$ cat config.mk
export PLATFORM = ihp-sg13g2
export DESIGN_NAME = spi_peripheral
export DESIGN_NICKNAME = d
export VERILOG_FILES = /design/src/rtl/spi_peripheral_pkg.sv /design/src/rtl/spi_sync_edge.sv /design/src/rtl/spi_peripheral.sv
export SDC_FILE = /design/constraint.sdc
export NUM_CORES = 1
export LEC_CHECK = 0
export ABC_AREA = 1
export BUFFER_PORTS_ARGS = -buffer_cell sg13g2_buf_1
export CAP_MARGIN = 25
export CORE_UTILIZATION = 50
export CTS_BUF_LIST = sg13g2_buf_4 sg13g2_buf_8
export CTS_CLUSTER_SIZE = 5
export DETAILED_ROUTE_END_ITERATION = 16
export HOLD_SLACK_MARGIN = 0.12
export PLACE_DENSITY = 0.81
export SYNTH_ARGS = -nofsm -noshare
export SYNTH_HDL_FRONTEND = slang
export SYNTH_SLANG_ARGS = --single-unit
export TNS_END_PERCENT = 100
$ cat constraint.sdc
create_clock -name clk -period 3.9 [get_ports clk]
set_input_delay 0.975 -clock clk [delete_from_list [all_inputs] [get_ports clk]]
set_output_delay 0.975 -clock clk [all_outputs]
set_load 0.005 [all_outputs]
$ cat src/rtl/spi_peripheral_pkg.sv
// Shared definitions for the SPI peripheral endpoint: default frame width,
// mode 0 clock constants and the frame FSM state encoding.
package spi_peripheral_pkg;

    // Frame width shared with the CPU-side SPI master.
    localparam int W_CPU = 32;

    // Mode 0: clock idles low, data sampled on the rising edge.
    localparam bit MODE0_CPOL = 1'b0;
    localparam bit MODE0_CPHA = 1'b0;

    // Idle level of the serial clock, also the synchroniser reset value.
    localparam bit SCLK_IDLE = MODE0_CPOL;

    // Mode 0 samples on the leading (rising) edge and shifts on the trailing edge.
    localparam bit SAMPLE_ON_RISE = (MODE0_CPOL == MODE0_CPHA);

    typedef enum logic [0:0] {
        ST_IDLE   = 1'b0,
        ST_ACTIVE = 1'b1
    } spi_state_t;

endpackage

$ cat src/rtl/spi_sync_edge.sv
// Multi-stage synchroniser with rise/fall detection on the synchronised output.
module spi_sync_edge #(
    parameter int STAGES    = 2,
    parameter bit RESET_VAL = 1'b0
) (
    input  logic clk,
    input  logic rst,
    input  logic din,
    output logic dout,
    output logic rise,
    output logic fall
);

    logic [STAGES-1:0] chain_r;
    logic              prev_r;

    // Shift the asynchronous input through the synchroniser chain and keep
    // the previous synchronised value for edge detection.
    always_ff @(posedge clk or posedge rst) begin
        if (rst) begin
            chain_r <= {STAGES{RESET_VAL}};
            prev_r  <= RESET_VAL;
        end else begin
            chain_r <= {chain_r[STAGES-2:0], din};
            prev_r  <= chain_r[STAGES-1];
        end
    end

    assign dout = chain_r[STAGES-1];
    assign rise = chain_r[STAGES-1] & ~prev_r;
    assign fall = ~chain_r[STAGES-1] & prev_r;

endmodule

$ cat src/rtl/spi_peripheral.sv
// SPI mode 0 peripheral endpoint, MSB first, fully oversampled on clk.
// One tx buffer word feeds miso; completed mosi words appear on rx_data.
module spi_peripheral
    import spi_peripheral_pkg::*;
#(
    parameter int W_DATA      = W_CPU,
    parameter int SYNC_STAGES = 2
) (
    input  logic              clk,
    input  logic              rst,
    input  logic              spi_clk,
    input  logic              ss_n,
    input  logic              mosi,
    output logic              miso,
    output logic              miso_oe,
    input  logic [W_DATA-1:0] tx_data,
    input  logic              tx_load,
    output logic              tx_ready,
    output logic [W_DATA-1:0] rx_data,
    output logic              rx_valid,
    output logic              rx_overrun,
    input  logic              rx_ack,
    output logic              tx_underrun,
    output logic              frame_err
);

    localparam int CNT_W = $clog2(W_DATA);
    localparam logic [CNT_W-1:0] LAST_BIT = CNT_W'(W_DATA - 1);

    logic sclk_s, sclk_rise_s, sclk_fall_s;
    logic ss_s, ss_rise_s, ss_fall_s;
    logic mosi_s, mosi_rise_unused, mosi_fall_unused;

    spi_sync_edge #(.STAGES(SYNC_STAGES), .RESET_VAL(SCLK_IDLE)) u_sync_sclk (
        .clk(clk), .rst(rst), .din(spi_clk),
        .dout(sclk_s), .rise(sclk_rise_s), .fall(sclk_fall_s)
    );

    spi_sync_edge #(.STAGES(SYNC_STAGES), .RESET_VAL(1'b1)) u_sync_ss (
        .clk(clk), .rst(rst), .din(ss_n),
        .dout(ss_s), .rise(ss_rise_s), .fall(ss_fall_s)
    );

    spi_sync_edge #(.STAGES(SYNC_STAGES), .RESET_VAL(1'b0)) u_sync_mosi (
        .clk(clk), .rst(rst), .din(mosi),
        .dout(mosi_s), .rise(mosi_rise_unused), .fall(mosi_fall_unused)
    );

    // Mode 0 samples on the rising edge, shifts on the falling edge.
    logic sample_edge_s, shift_edge_s;
    assign sample_edge_s = SAMPLE_ON_RISE ? sclk_rise_s : sclk_fall_s;
    assign shift_edge_s  = SAMPLE_ON_RISE ? sclk_fall_s : sclk_rise_s;

    spi_state_t        state_r;
    logic [CNT_W-1:0]  bit_cnt_r;
    logic [W_DATA-1:0] rx_shift_r;
    logic [W_DATA-1:0] tx_shift_r;
    logic [W_DATA-1:0] tx_buf_r;
    logic              tx_full_r;
    logic              rx_pending_r;
    logic              reload_r;
    logic              starve_r;

    assign miso     = (state_r == ST_ACTIVE) ? tx_shift_r[W_DATA-1] : 1'b0;
    assign miso_oe  = ~ss_s;
    assign tx_ready = ~tx_full_r;

    // Frame FSM: tx buffer, shift registers, bit counter and status pulses.
    // A word reloaded from an empty buffer at a frame boundary only reports
    // an underrun once the master actually clocks the next frame (starve_r),
    // so the trailing clock fall of the final frame is silent.
    always_ff @(posedge clk or posedge rst) begin
        if (rst) begin
            state_r      <= ST_IDLE;
            bit_cnt_r    <= {CNT_W{1'b0}};
            rx_shift_r   <= {W_DATA{1'b0}};
            tx_shift_r   <= {W_DATA{1'b0}};
            tx_buf_r     <= {W_DATA{1'b0}};
            tx_full_r    <= 1'b0;
            rx_data      <= {W_DATA{1'b0}};
            rx_valid     <= 1'b0;
            rx_pending_r <= 1'b0;
            rx_overrun   <= 1'b0;
            tx_underrun  <= 1'b0;
            frame_err    <= 1'b0;
            reload_r     <= 1'b0;
            starve_r     <= 1'b0;
        end else begin
            rx_valid    <= 1'b0;
            tx_underrun <= 1'b0;
            frame_err   <= 1'b0;
            if (rx_ack) begin
                rx_pending_r <= 1'b0;
                rx_overrun   <= 1'b0;
            end
            if (tx_load && !tx_full_r) begin
                tx_buf_r  <= tx_data;
                tx_full_r <= 1'b1;
            end
            case (state_r)
                ST_IDLE: begin
                    if (ss_fall_s) begin
                        state_r   <= ST_ACTIVE;
                        bit_cnt_r <= {CNT_W{1'b0}};
                        reload_r  <= 1'b0;
                        starve_r  <= 1'b0;
                        if (tx_full_r) begin
                            tx_shift_r <= tx_buf_r;
                            tx_full_r  <= 1'b0;
                        end else begin
                            tx_shift_r  <= {W_DATA{1'b0}};
                            tx_underrun <= 1'b1;
                        end
                    end
                end
                ST_ACTIVE: begin
                    if (ss_rise_s) begin
                        state_r    <= ST_IDLE;
                        bit_cnt_r  <= {CNT_W{1'b0}};
                        rx_shift_r <= {W_DATA{1'b0}};
                        reload_r   <= 1'b0;
                        starve_r   <= 1'b0;
                        if (bit_cnt_r != {CNT_W{1'b0}}) begin
                            frame_err <= 1'b1;
                        end
                    end else if (sample_edge_s) begin
                        rx_shift_r <= {rx_shift_r[W_DATA-2:0], mosi_s};
                        if (starve_r) begin
                            tx_underrun <= 1'b1;
                            starve_r    <= 1'b0;
                        end
                        if (bit_cnt_r == LAST_BIT) begin
                            rx_data      <= {rx_shift_r[W_DATA-2:0], mosi_s};
                            rx_valid     <= 1'b1;
                            bit_cnt_r    <= {CNT_W{1'b0}};
                            rx_pending_r <= 1'b1;
                            reload_r     <= 1'b1;
                            if (rx_pending_r && !rx_ack) begin
                                rx_overrun <= 1'b1;
                            end
                        end else begin
                            bit_cnt_r <= bit_cnt_r + CNT_W'(1);
                        end
                    end else if (shift_edge_s) begin
                        if (reload_r) begin
                            reload_r <= 1'b0;
                            if (tx_full_r) begin
                                tx_shift_r <= tx_buf_r;
                                tx_full_r  <= 1'b0;
                            end else begin
                                tx_shift_r <= {W_DATA{1'b0}};
                                starve_r   <= 1'b1;
                            end
                        end else if (bit_cnt_r != {CNT_W{1'b0}}) begin
                            tx_shift_r <= tx_shift_r << 1;
                        end
                    end
                end
                default: begin
                    state_r <= ST_IDLE;
                end
            endcase
        end
    end

endmodule

$ cat ihp-sg13g2_excerpts/config.mk
# Excerpt of ihp-sg13g2/config.mk
# A value set with ?= is a default, which the design's own settings replace.
export DONT_USE_CELLS += \
sg13g2_lgcp_1 \
sg13g2_sighold \
sg13g2_slgcp_1 \
sg13g2_dfrbp_2
export CORE_MARGIN ?= 17.5
export PLACE_DENSITY ?= 0.65
export MIN_ROUTING_LAYER    ?= Metal2
export MAX_ROUTING_LAYER    ?= Metal5
$ cat ihp-sg13g2_excerpts/tech.lef
# Excerpt of ihp-sg13g2/lef/sg13g2_tech.lef
LAYER Metal1
  TYPE ROUTING ;
  DIRECTION HORIZONTAL ;
  PITCH 0.42 ;
  WIDTH 0.16 ;
END Metal1
LAYER Metal2
  TYPE ROUTING ;
  DIRECTION VERTICAL ;
  PITCH 0.48 ;
  WIDTH 0.20 ;
END Metal2
LAYER Metal3
  TYPE ROUTING ;
  DIRECTION HORIZONTAL ;
  PITCH 0.42 ;
  WIDTH 0.20 ;
END Metal3
LAYER Metal4
  TYPE ROUTING ;
  DIRECTION VERTICAL ;
  PITCH 0.48 ;
  WIDTH 0.20 ;
END Metal4
LAYER Metal5
  TYPE ROUTING ;
  DIRECTION HORIZONTAL ;
  PITCH 0.42 ;
  WIDTH 0.20 ;
END Metal5
# Excerpt of ihp-sg13g2/lef/sg13g2_stdcell.lef
SITE CoreSite
  CLASS CORE ;
  SIZE 0.48 BY 3.78 ;
END CoreSite
$ cat ihp-sg13g2_excerpts/setRC.tcl
# Excerpt of ihp-sg13g2/setRC.tcl
# Resistance in kohm and capacitance in pF, per um of wire. Final timing uses extracted values instead.
set_layer_rc -layer Metal2 -resistance 2.53519E-03 -capacitance 1.69121E-04
set_layer_rc -layer Metal3 -resistance 1.54329E-03 -capacitance 1.82832E-04
set_layer_rc -layer Metal4 -resistance 6.31424E-04 -capacitance 1.66454E-04
set_layer_rc -layer Metal5 -resistance 6.84051E-04 -capacitance 8.57431E-05
set_wire_rc -signal -resistance 2.07259E-03 -capacitance 1.73072E-04
set_wire_rc -clock -resistance 2.48603E-03 -capacitance 1.44812E-04
$ cat ihp-sg13g2_excerpts/cells.lib
/* Parts of the Liberty data used for synthesis and timing (excerpt, values as in the source).
   Cells: for some kinds of gate, the type with the most total area after synthesis (run 1). Some
   cells of the worst setup path after synthesis (run 1) are included. Some of that path's arcs have
   their delay table, with only the index points near the path's slews and loads. Where several
   tables fit an arc's edges, the slowest sets its delay; tables that set no delay on this path are
   left out. Other cells, attributes and tables are omitted. */
/* ihp-sg13g2/lib/sg13g2_stdcell_typ_1p20V_25C.lib */
library (sg13g2_stdcell_typ_1p20V_25C) {
  delay_model : table_lookup;
  capacitive_load_unit (1,pf);
  leakage_power_unit : "1pW";
  time_unit : "1ns";
  voltage_unit : "1V";
  nom_temperature : 25;
  nom_voltage : 1.2;
  operating_conditions (sg13g2_stdcell_typ_1p20V_25C) {
    process : 1;
    temperature : 25;
    voltage : 1.2;
  }
  lu_table_template (TIMING_DELAY_7x7ds1) {
    variable_1 : input_net_transition;
    variable_2 : total_output_net_capacitance;
  }
  cell (sg13g2_buf_2) {
    area : 9.072;
    pin (X) {
      direction : "output";
      function : "A";
      max_capacitance : 0.6;
      timing () {
        related_pin : "A";
        timing_sense : positive_unate;
        timing_type : combinational;
        cell_rise (TIMING_DELAY_7x7ds1) {
          index_1 ("0.0186, 0.0966");
          index_2 ("0.001, 0.0468, 0.078, 0.1296");
          values ( \
            "0.0560683, 0.126202, 0.169967, 0.241918", \
            "0.0935084, 0.164723, 0.20844, 0.280341" \
          );
        }
      }
    }
    pin (A) {
      direction : "input";
      capacitance : 0.00261926;
      rise_capacitance : 0.002663;
      fall_capacitance : 0.00257552;
    }
  }
  cell (sg13g2_dfrbpq_1) {
    area : 48.9888;
    cell_leakage_power : 510.516;
    pin (Q) {
      direction : "output";
      function : "IQ";
      max_capacitance : 0.3;
    }
    pin (CLK) {
      direction : "input";
      capacitance : 0.00276968;
      rise_capacitance : 0.00296935;
      fall_capacitance : 0.00253673;
    }
    pin (D) {
      direction : "input";
      capacitance : 0.00141962;
      rise_capacitance : 0.00140953;
      fall_capacitance : 0.00142972;
    }
    pin (RESET_B) {
      direction : "input";
      capacitance : 0.00508666;
      rise_capacitance : 0.00509659;
      fall_capacitance : 0.00507838;
    }
    ff (IQ,IQN) {
      clear : "RESET_B'";
      clocked_on : "CLK";
      next_state : "D";
    }
  }
  cell (sg13g2_inv_1) {
    area : 5.4432;
    cell_leakage_power : 63.0032;
    pin (Y) {
      direction : "output";
      function : "!(A)";
      max_capacitance : 0.3;
    }
    pin (A) {
      direction : "input";
      capacitance : 0.00286745;
      rise_capacitance : 0.0029192;
      fall_capacitance : 0.00281571;
    }
  }
  cell (sg13g2_mux2_1) {
    area : 18.144;
    cell_leakage_power : 246.339;
    pin (X) {
      direction : "output";
      function : "(!S*A0)+(S*A1)";
      max_capacitance : 0.3;
      timing () {
        related_pin : "S";
        timing_sense : negative_unate;
        timing_type : combinational;
        when : "(A0 * !A1)";
        cell_fall (TIMING_DELAY_7x7ds1) {
          index_1 ("0.0186, 0.0966, 0.174");
          index_2 ("0.001, 0.0234, 0.039");
          values ( \
            "0.138607, 0.204684, 0.240811", \
            "0.171992, 0.237997, 0.274246", \
            "0.193266, 0.259153, 0.295551" \
          );
        }
      }
    }
    pin (A0) {
      direction : "input";
      capacitance : 0.00278055;
      rise_capacitance : 0.00282301;
      fall_capacitance : 0.00273808;
    }
    pin (A1) {
      direction : "input";
      capacitance : 0.00288461;
      rise_capacitance : 0.0029269;
      fall_capacitance : 0.00284232;
    }
    pin (S) {
      direction : "input";
      capacitance : 0.00505031;
      rise_capacitance : 0.00509659;
      fall_capacitance : 0.00500403;
    }
  }
  cell (sg13g2_nand2_1) {
    area : 7.2576;
    cell_leakage_power : 81.2456;
    pin (Y) {
      direction : "output";
      function : "!(A*B)";
      max_capacitance : 0.3;
      timing () {
        related_pin : "B";
        timing_sense : negative_unate;
        timing_type : combinational;
        cell_rise (TIMING_DELAY_7x7ds1) {
          index_1 ("0.0186, 0.0966");
          index_2 ("0.001, 0.0234");
          values ( \
            "0.0264791, 0.090237", \
            "0.0522366, 0.133473" \
          );
        }
      }
    }
    pin (A) {
      direction : "input";
      capacitance : 0.00288593;
      rise_capacitance : 0.00292764;
      fall_capacitance : 0.00284422;
    }
    pin (B) {
      direction : "input";
      capacitance : 0.00297812;
      rise_capacitance : 0.00309603;
      fall_capacitance : 0.0028602;
    }
  }
  cell (sg13g2_o21ai_1) {
    area : 9.072;
    cell_leakage_power : 126.64;
    pin (Y) {
      direction : "output";
      function : "!((A1+A2)*B1)";
      max_capacitance : 0.3;
    }
    pin (A1) {
      direction : "input";
      capacitance : 0.00337155;
      rise_capacitance : 0.00346418;
      fall_capacitance : 0.00327892;
    }
    pin (A2) {
      direction : "input";
      capacitance : 0.0033406;
      rise_capacitance : 0.00352754;
      fall_capacitance : 0.00315366;
    }
    pin (B1) {
      direction : "input";
      capacitance : 0.00320963;
      rise_capacitance : 0.00329962;
      fall_capacitance : 0.00311964;
    }
  }
}
[Cells and area after synthesis (run 1), for the excerpt's cell types]
Cells by type
  dfrbpq_1: number 149, total area 7299.3 sq um
  nand2_1: number 190, total area 1378.9 sq um
  o21ai_1: number 64, total area 580.6 sq um
  mux2_1: number 31, total area 562.5 sq um
  inv_1: number 32, total area 174.2 sq um
  buf_2: number 15, total area 136.1 sq um
  other types (17): number 193, total area 2090.2 sq um
  total: number 674, total area 12221.8 sq um

[Slew, load and delay along the worst setup path after synthesis (run 1)]
No wires, ideal clock.
Start of the path
  path kind: input-to-reg
  arrival at the input port: 0.9750 ns
Arcs
  nand2_1: pins B to Y, edge in and out fall to rise, input transition 0.0000 ns, fanout 1, load 0.0027 pF, arc delay 0.0248 ns, output arrival 0.9998 ns
  buf_2: pins A to X, edge in and out rise to rise, input transition 0.0283 ns, fanout 7, load 0.0296 pF, arc delay 0.1046 ns, output arrival 1.1043 ns
  buf_2: pins A to X, edge in and out rise to rise, input transition 0.0708 ns, fanout 10, load 0.0510 pF, arc delay 0.1578 ns, output arrival 1.2621 ns
  mux2_1: pins S to X, edge in and out rise to fall, input transition 0.1128 ns, fanout 1, load 0.0014 pF, arc delay 0.1777 ns, output arrival 1.4398 ns
At the end point
  arrival time: 1.4398 ns
  required time: 3.7783 ns
  slack: 2.3385 ns

==> results.py, run 1 <==
metrics = {
    "status": {
        "status": "complete, but fails checks",
        "violations": "fanout limit",
    },
    "cts": {
        "cts_tree": "done",
        "cts_resized": 0,
        "insertion_delay_ns": 0.31,
        "postCtsSetupBuffers": 0,
        "cts_buffer_depth": 3,
        "cts-root-buf": "buf_8",
        "cts_inserted_buffers": 49,
        "cts_sinks": 149,
        "htreeDepth": 5,
        "hold_buffers": 0,
        "clkTransAtPathRegs_ns": 0.02,
    },
    "min_path": {
        "hold_path_class": "reg2reg",
        "min_path_cells": 0,
        "hold_start": "u_sync_mosi.chain_r[0]",
        "hold_end": "u_sync_mosi.chain_r[1]",
    },
    "routing": {
        "via_per_inst": 5.63,
        "drc": 0,
        "dr.pass1.iters": 4,
        "drtIter0Drc": 211,
        "wl_per_cell_um": 21.7,
        "metal2_length_mm": 10.0,
        "wl_metal3_mm": 8.02,
        "ant_nets": 0,
        "vias": 4754,
        "route.final.wire_length_mm": 18.3,
        "wl_metal4_um": 289,
    },
    "placement": {
        "dpl.hpwl_mm": 13.6,
        "port_buffers": 77,
        "finalWeightedCongestion": 0.502,
        "numPlacedInstances": 784,
    },
    "critical_path": {
        "start_kind": "input pin",
        "cp_cell_sequence": "buf_1 -> inv_1 -> buf_1 -> buf_1 -> buf_1 -> buf_1",
        "r2r_cells": 10,
        "rr_startpoint": "u_sync_ss.chain_r[1]",
        "cp_data_required_time_ns": 4.03,
        "path_buf_inv": 6,
        "crit_family": "buffers and inverters",
        "timing.rr.end": "rx_data[3]",
        "arrival_ns": 2.01,
        "cp-end-kind": "async pin",
        "path_max_fanout": 8,
        "critical_path_class": "in2async",
        "cpMaxStageDelayCell": "buf_1",
        "r2r_slack_ns": 2.07,
        "crit_top_cell": "buf_1",
        "crit_path_max_incr_delay_ns": 0.23,
        "cp.depth": 6,
    },
    "power_and_ir_drop": {
        "combPwrFrac": 0.117,
        "p_sw_frac": 0.192,
        "power_density_mw_per_mm2": 330,
        "p_seq_frac": 0.580,
        "p_int_mw": 3.72,
        "power_switching_mw": 0.881,
        "ir_drop_mv": 4.82,
        "p_leak_nw": 689,
        "power_frac_clock": 0.303,
    },
    "yosys": {
        "netlist_area_mm2": 0.0122,
        "synth_seq_cells": 149,
        "postSynthCellCount": 674,
        "synth-seq-area-share": 0.597,
        "yosysWarnings": 1,
        "synth_fp_nets": 713,
        "ys_types": 23,
        "syn_avg_cell_area_um2": 18.1,
    },
    "timing": {
        "period_minus_slack_ns": 1.89,
        "drv_slew": 0,
        "tightestPinTransition_ns": 0.427,
        "finalHoldViolCount": 0,
        "setup_violations": 0,
        "drv_fanout": 1,
        "slew_headroom": 0.830,
        "grt_setup_unrepaired": "no",
        "fin_crit_sh": 0.483,
        "final.setup_skew_ns": 0.0132,
        "fin_tns_setup_ns": 0,
        "fmax_mhz": 530,
    },
    "die": {
        "core_area_mm2": 0.0236,
        "io_pins": 78,
        "die_area_mm2": 0.0366,
        "taps": 0,
        "die_x_um": 191,
        "rows": 40,
        "start_util": 0.518,
        "die_h_um": 191,
    },
    "job": {
        "max_cap_viol_count": 0,
    },
    "global_route": {
        "grt_max_degree": 17,
        "overflow": 0,
        "grt_antenna_before_repair": 0,
        "grtUsageTotal": 0.0701,
        "grt_pass1_vias": 4898,
        "grt_pass1_wl_mm": 30.1,
    },
    "cells_and_area": {
        "syn_to_final_growth_pct": 13.9,
        "finalNonFillerCells": 844,
        "diodes": 0,
        "drive_above_1_share": 0.136,
        "fillerInstances": 1229,
        "fin_nets": 874,
    },
}
-- Yosys cell counts --
cell / n / area, um^2
buf_16: 3 / 136
buf_1: 11 / 79.8
dfrbpq_1: 149 / 7300
nand2_2: 59 / 642
buf_2: 15 / 136
nand2_1: 190 / 1380
nor2_2: 2 / 21.8
nor2b_1: 3 / 27.2
nor3_1: 1 / 9.07
nand3_1: 73 / 662
o21ai_1: 64 / 581
a21oi_1: 9 / 81.6
buf_8: 7 / 165
mux2_1: 31 / 562
nand4_1: 1 / 10.9
nor2_1: 8 / 58.1
nand2b_1: 2 / 18.1
buf_4: 8 / 116
nand3b_1: 1 / 12.7
inv_1: 32 / 174
inv_4: 2 / 21.8
inv_2: 2 / 14.5
nor2b_2: 1 / 12.7
-- worst max-delay path by stage --
stage	startpoint	end	slack, ns
after floorplan	rst	bit_cnt_r[0]	0.18
after global routing	u_sync_ss.chain_r[1]	rx_data[3]	1.89
final	rst	rx_data[20]	2.01
after detailed placement	rst	rx_data[17]	1.68
after global placement	rst	rx_data[17]	1.71
after CTS	rst	rx_data[20]	1.98
-- stage by stage --
| stage | area (um^2) | setup WS [ns] | hold slack, ns | util | total power [mW] |
|---|---|---|---|---|---|
| 2_1_floorplan | 12200 | 0.178 | 0.184 | - | 3.11 |
| 3_3_place_gp | 12700 | 1.71 | 0.185 | 0.539 | 3.20 |
| 3_5_place_dp | 12700 | 1.68 | 0.185 | 0.539 | 3.22 |
| 4_1_cts | 13900 | 1.98 | 0.191 | 0.590 | 4.62 |
| 5_1_grt | 13900 | 1.89 | 0.193 | 0.590 | 4.80 |
| 6_report | 13900 | 2.01 | 0.192 | 0.590 | 4.60 |
-- layer usage --
metal   global-route usage  up-vias  share of wire
Metal4                   0        0          0.016
Metal2               0.180     2055           0.55
Metal3               0.108       62           0.44
Metal1                   -     2637              -
Metal5                   0        -              0
-- worst reg2reg max path, stage delays in order (launching register included) --
cell and delay (ns):
dfrbpq_1 0.21, inv_1 0.06, nand2_1 0.07, nand2_1 0.08, nor2_1 0.32, buf_1 0.24, buf_1 0.18, buf_1 0.20
buf_1 0.18, nand3_1 0.13, nand2_2 0.05
-- area by class of cell --
class / count / area, um^2 / share of cell area
Sequential cell: 149 / 7300 / 0.524
Multi-Input combinational cell: 445 / 4080 / 0.293
Clock buffer: 49 / 1160 / 0.0830
Timing Repair Buffer: 154 / 1120 / 0.0803
Inverter: 36 / 210 / 0.0151
Clock inverter: 11 / 59.9 / 0.00430
-- sequential cells by signal, indices dropped and copies added (netlist names), 2 cells and up --
name                 cells
bit_cnt_r                5
u_sync_sclk.chain_r      2
tx_shift_r              32
u_sync_mosi.chain_r      2
tx_buf_r                32
rx_shift_r              31
u_sync_ss.chain_r        2
rx_data                 32
-- cells by family (layout without fill, tap and decap cells) --
logic type / Yosys count / count (layout) / share of synthesized area
compound gates: 73 / 73 / 0.0542
flops: 149 / 149 / 0.597
simple gates: 341 / 341 / 0.234
mux: 31 / 31 / 0.0460
buf+inv: 80 / 250 / 0.0690
-- power by group through the flow --
stage / clock network, mW / logic (mW) / registers [mW]
detailed placement: 0 / 0.532 / 2.69
finish: 1.39 / 0.536 / 2.67
CTS: 1.41 / 0.539 / 2.68
global route: 1.49 / 0.612 / 2.70
global placement: 0 / 0.520 / 2.68
floorplan: 0 / 0.458 / 2.65
-- placed cells by master, fill, tap and decap left out, types with 2 or more instances in the layout --
master,netlist,routed
nor2_1,8,8
dfrbpq_1,149,149
nand2b_1,2,2
o21ai_1,64,64
buf_8,7,49
a21oi_1,9,9
nand3_1,73,73
mux2_1,31,31
nor2_2,2,2
inv_2,2,2
nor2b_1,3,3
nand2_2,59,59
buf_1,11,154
nand2_1,190,190
inv_4,2,2
inv_1,32,43
(Power assumes the default switching activity.)
==> run 2, diff against run 1 <==
Settings changed: ABC_AREA 1 to 0, PLACE_DENSITY 0.81 to 0.78.
Clock period 3.9 ns to 1.8 ns, I/O delays scaled along.
==> run 2 against run 1 <==
Effect of this change: the flow still finishes with violations (fanout limit); worst hold slack got worse by 0.0011 ns; utilization increased by 0.74 points; die area decreased by 1.5%; setup slack got worse by 1.7 ns; cell count decreased by 12%; sequential cell count unchanged; combinational power increased by 96%; critical path depth decreased by 1; area after synthesis decreased by 1.9%; global-route usage increased by 0.75 points; clock-buffer cell count unchanged; total power increased by 110%; critical endpoint is now rx_data[17].
==> results.py, run 2 <==
metrics = {
    "status": {
        "status": "complete, but fails checks",
        "violations": "fanout limit",
    },
    "yosys": {
        "netlist_area_mm2": 0.0120,
        "synth-seq-area-share": 0.609,
        "postSynthCellCount": 570,
        "syn_avg_cell_area_um2": 21.0,
        "synth_largest_type_area_fraction": 0.609,
        "synth_flop_cell": "dfrbpq_1",
        "synth_fp_nets": 609,
        "synth_common_cells": "dfrbpq_1, a21o_1, mux2_1, o21ai_1, nand3_1",
        "yosysTopAreaCell": "dfrbpq_1",
        "synth_most_common_cell": "dfrbpq_1",
        "synth_area_leaders": "dfrbpq_1, mux2_1, a21o_1, nand3b_1, o21ai_1",
        "synth_seq_cells": 149,
        "yosysWarnings": 1,
        "ys_types": 24,
    },
    "job": {
        "max_cap_viol_count": 0,
    },
    "cts": {
        "cts_resized": 0,
        "htreeDepth": 5,
        "postCtsSetupBuffers": 0,
        "insertion_delay_ns": 0.30,
        "cts_inserted_buffers": 49,
        "cts_tree": "done",
        "cts_buffer_depth": 3,
        "clkTransAtPathRegs_ns": 0.03,
        "cts_sinks": 149,
        "hold_buffers": 0,
        "cts-root-buf": "buf_8",
    },
    "die": {
        "core_area_mm2": 0.0234,
        "die_x_um": 190,
        "die_area_mm2": 0.0361,
        "start_util": 0.513,
        "io_pins": 78,
        "taps": 0,
        "die_h_um": 190,
        "rows": 40,
    },
    "power_and_ir_drop": {
        "ir_drop_mv": 7.59,
        "p_leak_nw": 681,
        "power_density_mw_per_mm2": 704,
        "fin_total_pwr_mw": 9.83,
    },
    "timing": {
        "finalHoldViolCount": 0,
        "final.setup_skew_ns": 0.00810,
        "grt_setup_unrepaired": "no",
        "fin_tns_setup_ns": 0,
        "whs_ns": 0.190,
        "tightestPinTransition_ns": 0.449,
        "drv_slew": 0,
        "fin_ws_ns": 0.301,
        "drv_fanout": 1,
        "period_minus_slack_ns": 1.50,
        "slew_headroom": 0.821,
        "setup_violations": 0,
        "fmax_mhz": 667,
        "fin_crit_sh": 0.833,
    },
    "critical_path": {
        "r2r_cells": 5,
        "crit_family": "simple AND/OR/NAND/NOR gates",
        "critical_path_class": "reg2reg",
        "cpMaxStageDelayCell": "nand2_1",
        "timing.rr.end": "rx_data[17]",
        "crit_path_max_incr_delay_ns": 0.28,
        "rr_startpoint": "bit_cnt_r[2]",
        "path_buf_inv": 1,
        "r2r_slack_ns": 0.30,
        "cp_cell_sequence": "nand4_1 -> nor4_1 -> nand2_1 -> buf_1 -> mux2_1",
        "start_kind": "flip-flop",
        "path_max_fanout": 8,
        "cp_data_required_time_ns": 1.98,
        "arrival_ns": 1.68,
        "cp-end-kind": "flip-flop",
    },
    "placement": {
        "finalWeightedCongestion": 0.484,
        "place_ws_ns": 0.354,
        "numPlacedInstances": 684,
        "port_buffers": 77,
        "placed_cell_area_mm2": 0.0128,
        "dpl.hpwl_mm": 14.9,
    },
    "routing": {
        "via_per_inst": 6.30,
        "vias": 4688,
        "dr.pass1.iters": 4,
        "drc": 0,
        "wl_metal3_mm": 8.39,
        "ant_nets": 0,
        "wl_per_cell_um": 27.4,
        "wl_metal4_um": 477,
        "route.final.wire_length_mm": 20.4,
        "drtIter0Drc": 250,
        "metal2_length_mm": 11.5,
    },
    "global_route": {
        "grt_pass1_wl_mm": 32.9,
        "grt_max_degree": 17,
        "grt_antenna_before_repair": 0,
        "grtUsageTotal": 0.0776,
        "grt_pass1_vias": 4945,
        "overflow": 0,
    },
    "cells_and_area": {
        "layout_commonest_cell": "buf_1",
        "finalNonFillerCells": 744,
        "drive_above_1_share": 0.0833,
        "syn_to_final_growth_pct": 16.5,
        "final_cell_area_mm2": 0.0140,
        "final_cell_mix": "buf_1, dfrbpq_1, mux2_1, a21o_1, buf_8",
        "diodes": 0,
        "finish.utilization": 0.598,
        "fin_nets": 774,
        "layout_top_registers": "rx_data x32, tx_buf_r x32, tx_shift_r x32",
    },
    "min_path": {
        "hold_path_class": "reg2reg",
        "hold_start": "u_sync_sclk.chain_r[0]",
        "min_path_cells": 0,
        "hold_end": "u_sync_sclk.chain_r[1]",
    },
}
[run 2: how the worst max path moves through the flow]
stage                    startpoint             end  cells after the start  slack (ns)
2_1_floorplan                   rst    bit_cnt_r[0]                      1        0.49
5_1_grt        u_sync_ss.chain_r[1]  tx_shift_r[28]                      6        0.22
3_5_place_dp           bit_cnt_r[0]     rx_data[21]                      5        0.35
6_report               bit_cnt_r[2]     rx_data[17]                      5        0.30
3_3_place_gp           bit_cnt_r[1]  tx_shift_r[20]                      7        0.45
4_1_cts                bit_cnt_r[0]     rx_data[17]                      5        0.35
[run 2: where the power goes]
group          internal, mW  switching, mW  total [mW]
logic                 0.569          0.480        1.05
clock network          2.01           1.03        3.04
registers              5.47          0.266        5.74
[run 2: worst register-to-register path: cells and delay by family, from the launching register on]
family | cells | stage delay, ns
multiplexers | 1 | 0.18
AND/OR/NAND/NOR | 3 | 0.72
buffers and inverters | 1 | 0.24
flip-flops | 1 | 0.24
[run 2: layout make-up]
| class | instances | area (um^2) |
|---|---|---|
| sequential | 149 | 7300 |
| fill | 1154 | 9400 |
| clock inverter | 11 | 59.9 |
| inverter | 24 | 136 |
| timing repair buffer | 167 | 1240 |
| multi-input combinational | 344 | 4080 |
| clock buffer | 49 | 1160 |
[run 2: cells by family after synthesis]
family / count (synthesis) / share of synthesized area
flip-flops: 149 / 0.609
AO/OA/AOI/OAI: 144 / 0.133
AND/OR/NAND/NOR: 135 / 0.108
buffers and inverters: 77 / 0.0511
multiplexers: 65 / 0.0983
[run 2: metal layers]
| metal | global-route usage | vias to the layer above | share of wire |
|---|---|---|---|
| Metal1 | - | 2484 | - |
| Metal3 | 0.115 | 95 | 0.41 |
| Metal4 | 0.000124 | 2 | 0.023 |
| Metal2 | 0.206 | 2107 | 0.56 |
| Metal5 | 0 | - | 0.00025 |
==> run 3, diff against run 2 <==
Settings changed: ABC_AREA 0 to 1, PLACE_DENSITY 0.78 to 0.81.
Clock period 1.8 ns to 1.3 ns, I/O delays scaled along.
==> run 3 against run 2 <==
Effect of this change: the run still ends with fanout limit unresolved; register-to-register slack got worse by 0.22 ns; total power up 41%; sequential share of layout area shrank 1.1 points; critical path depth grew 4; cell count rose by 17%; utilization up 0.76 points; first-iteration DRC count rose by 6.0%; via count is 2.0% higher; setup slack got worse by 0.22 ns; critical path type unchanged; largest cell class unchanged.
==> results.py, run 3 (same netlist as run 1, synthesis figures left out) <==
metrics = {
    "timing": {
        "grt_setup_unrepaired": "yes",
        "fin_tns_setup_ns": 0,
        "fmax_mhz": 819,
        "finalHoldViolCount": 0,
        "slew_headroom": 0.902,
        "final.setup_skew_ns": 0.00506,
        "drv_fanout": 1,
        "setup_violations": 0,
        "tightestPinTransition_ns": 0.245,
        "fin_crit_sh": 0.940,
        "period_minus_slack_ns": 1.22,
        "drv_slew": 0,
        "whs_ns": 0.192,
    },
    "cells_and_area": {
        "fin_nets": 899,
        "drive_above_1_share": 0.177,
        "final_cell_mix": "nand2_1, dfrbpq_1, buf_1",
        "finalNonFillerCells": 869,
        "layout_commonest_cell": "nand2_1",
        "fillerInstances": 1172,
        "syn_to_final_growth_pct": 16.8,
        "final_cell_area_mm2": 0.0143,
        "multi_input_area_mm2": 0.00408,
        "seq_area_mm2": 0.00730,
        "diodes": 0,
        "layout_top_registers": "rx_data x32, tx_buf_r x32, tx_shift_r x32",
    },
    "routing": {
        "wl_per_cell_um": 21.4,
        "vias": 4782,
        "drtIter0Drc": 265,
        "dr.pass1.iters": 5,
        "ant_nets": 0,
        "route.final.wire_length_mm": 18.6,
        "via_per_inst": 5.50,
        "drc": 0,
    },
    "job": {
        "max_cap_viol_count": 0,
    },
    "cts": {
        "cts_buffer_depth": 3,
        "htreeDepth": 5,
        "cts_tree": "done",
        "clkTransAtPathRegs_ns": 0.03,
        "cts_inserted_buffers": 49,
        "cts_sinks": 149,
        "insertion_delay_ns": 0.30,
        "cts-root-buf": "buf_8",
    },
    "global_route": {
        "overflow": 0,
        "grt_pass1_wl_mm": 30.5,
        "grt_max_degree": 17,
        "grt_pass1_vias": 4965,
        "grt_antenna_before_repair": 0,
        "grtUsageTotal": 0.0714,
    },
    "power_and_ir_drop": {
        "fin_total_pwr_mw": 13.9,
        "p_int_mw": 11.2,
        "power_density_mw_per_mm2": 971,
        "p_leak_nw": 683,
        "p_sw_frac": 0.190,
        "ir_drop_mv": 12.9,
        "combPwrFrac": 0.121,
        "p_seq_frac": 0.577,
        "power_switching_mw": 2.63,
        "power_frac_clock": 0.302,
    },
    "critical_path": {
        "path_max_fanout": 8,
        "crit_family": "buffers and inverters",
        "arrival_ns": 1.40,
        "cp_data_required_time_ns": 1.48,
        "cp-end-kind": "flip-flop",
        "cpMaxStageDelayCell": "dfrbpq_1",
        "start_kind": "flip-flop",
        "critical_path_class": "reg2reg",
        "path_buf_inv": 4,
        "crit_path_max_incr_delay_ns": 0.26,
        "cp_cell_sequence": "inv_4 -> nor2_2 -> buf_1 -> buf_2 -> buf_1 -> nand2_1 -> o21ai_1 -> nand3_1 -> nand2_1",
    },
    "status": {
        "violations": "fanout limit",
        "status": "complete, but fails checks",
    },
    "die": {
        "core_area_mm2": 0.0236,
        "die_h_um": 191,
        "rows": 40,
        "die_area_mm2": 0.0366,
        "start_util": 0.518,
        "die_x_um": 191,
        "taps": 0,
        "io_pins": 78,
    },
    "placement": {
        "port_buffers": 77,
        "finalWeightedCongestion": 0.498,
        "placed_cell_area_mm2": 0.0130,
        "numPlacedInstances": 803,
        "dpl.hpwl_mm": 13.9,
    },
    "min_path": {
        "hold_path_class": "reg2reg",
    },
}
-- run 3: what timing repair did --
| item | 4_1_cts | 5_1_grt |
|---|---|---|
| setup endpoints to repair | 0 | 43 |
| setup buffers | 0 | 3 |
| resized for setup | 0 | 4 |
| endpoints found under the hold margin | 3 | 0 |
| hold buffers | 3 | 0 |
-- run 3: worst paths after layout --
check                                        from                     end  slack (ns)  depth (start not counted)
max                                       state_r          tx_shift_r[26]        0.08                          9
min                        u_sync_mosi.chain_r[0]  u_sync_mosi.chain_r[1]        0.19                          0
max reg2reg                               state_r          tx_shift_r[26]        0.08                          9
min reg2reg                u_sync_mosi.chain_r[0]  u_sync_mosi.chain_r[1]        0.19                          0
max in group asynchronous                     rst            tx_buf_r[10]        0.48                          5
min in group asynchronous                     rst          tx_shift_r[27]        0.40                          3
-- run 3: layout make-up --
class,instances,share of cell area
multi-input combinational,445,0.286
sequential,149,0.511
inverter,36,0.0151
clock inverter,11,0.00419
timing repair buffer,179,0.103
clock buffer,49,0.0810
-- run 3: power groups by stage --
| stage | Sequential [mW] | Combinational [mW] | Clock (mW) |
|---|---|---|---|
| after floorplan | 7.90 | 1.37 | 0 |
| after global placement | 8.04 | 1.63 | 0 |
| after detailed placement | 8.06 | 1.67 | 0 |
| after CTS | 8.02 | 1.69 | 4.25 |
| after global routing | 8.10 | 1.92 | 4.45 |
| final | 7.99 | 1.68 | 4.19 |
-- run 3: stage by stage --
step	worst slack (ns)	utilization
6_report	0.0784	0.605
5_1_grt	-0.0131	0.605
4_1_cts	0.0546	0.604
3_5_place_dp	0.0820	0.550
3_3_place_gp	0.100	0.550
2_1_floorplan	0.117	-
-- run 3: layer usage --
metal   vias up  GRT usage  wire length, um
Metal1     2680          -                -
Metal2     2016      0.184            10300
Metal3       86      0.109             7880
Metal4        0          0              425
Metal5        -          0                0
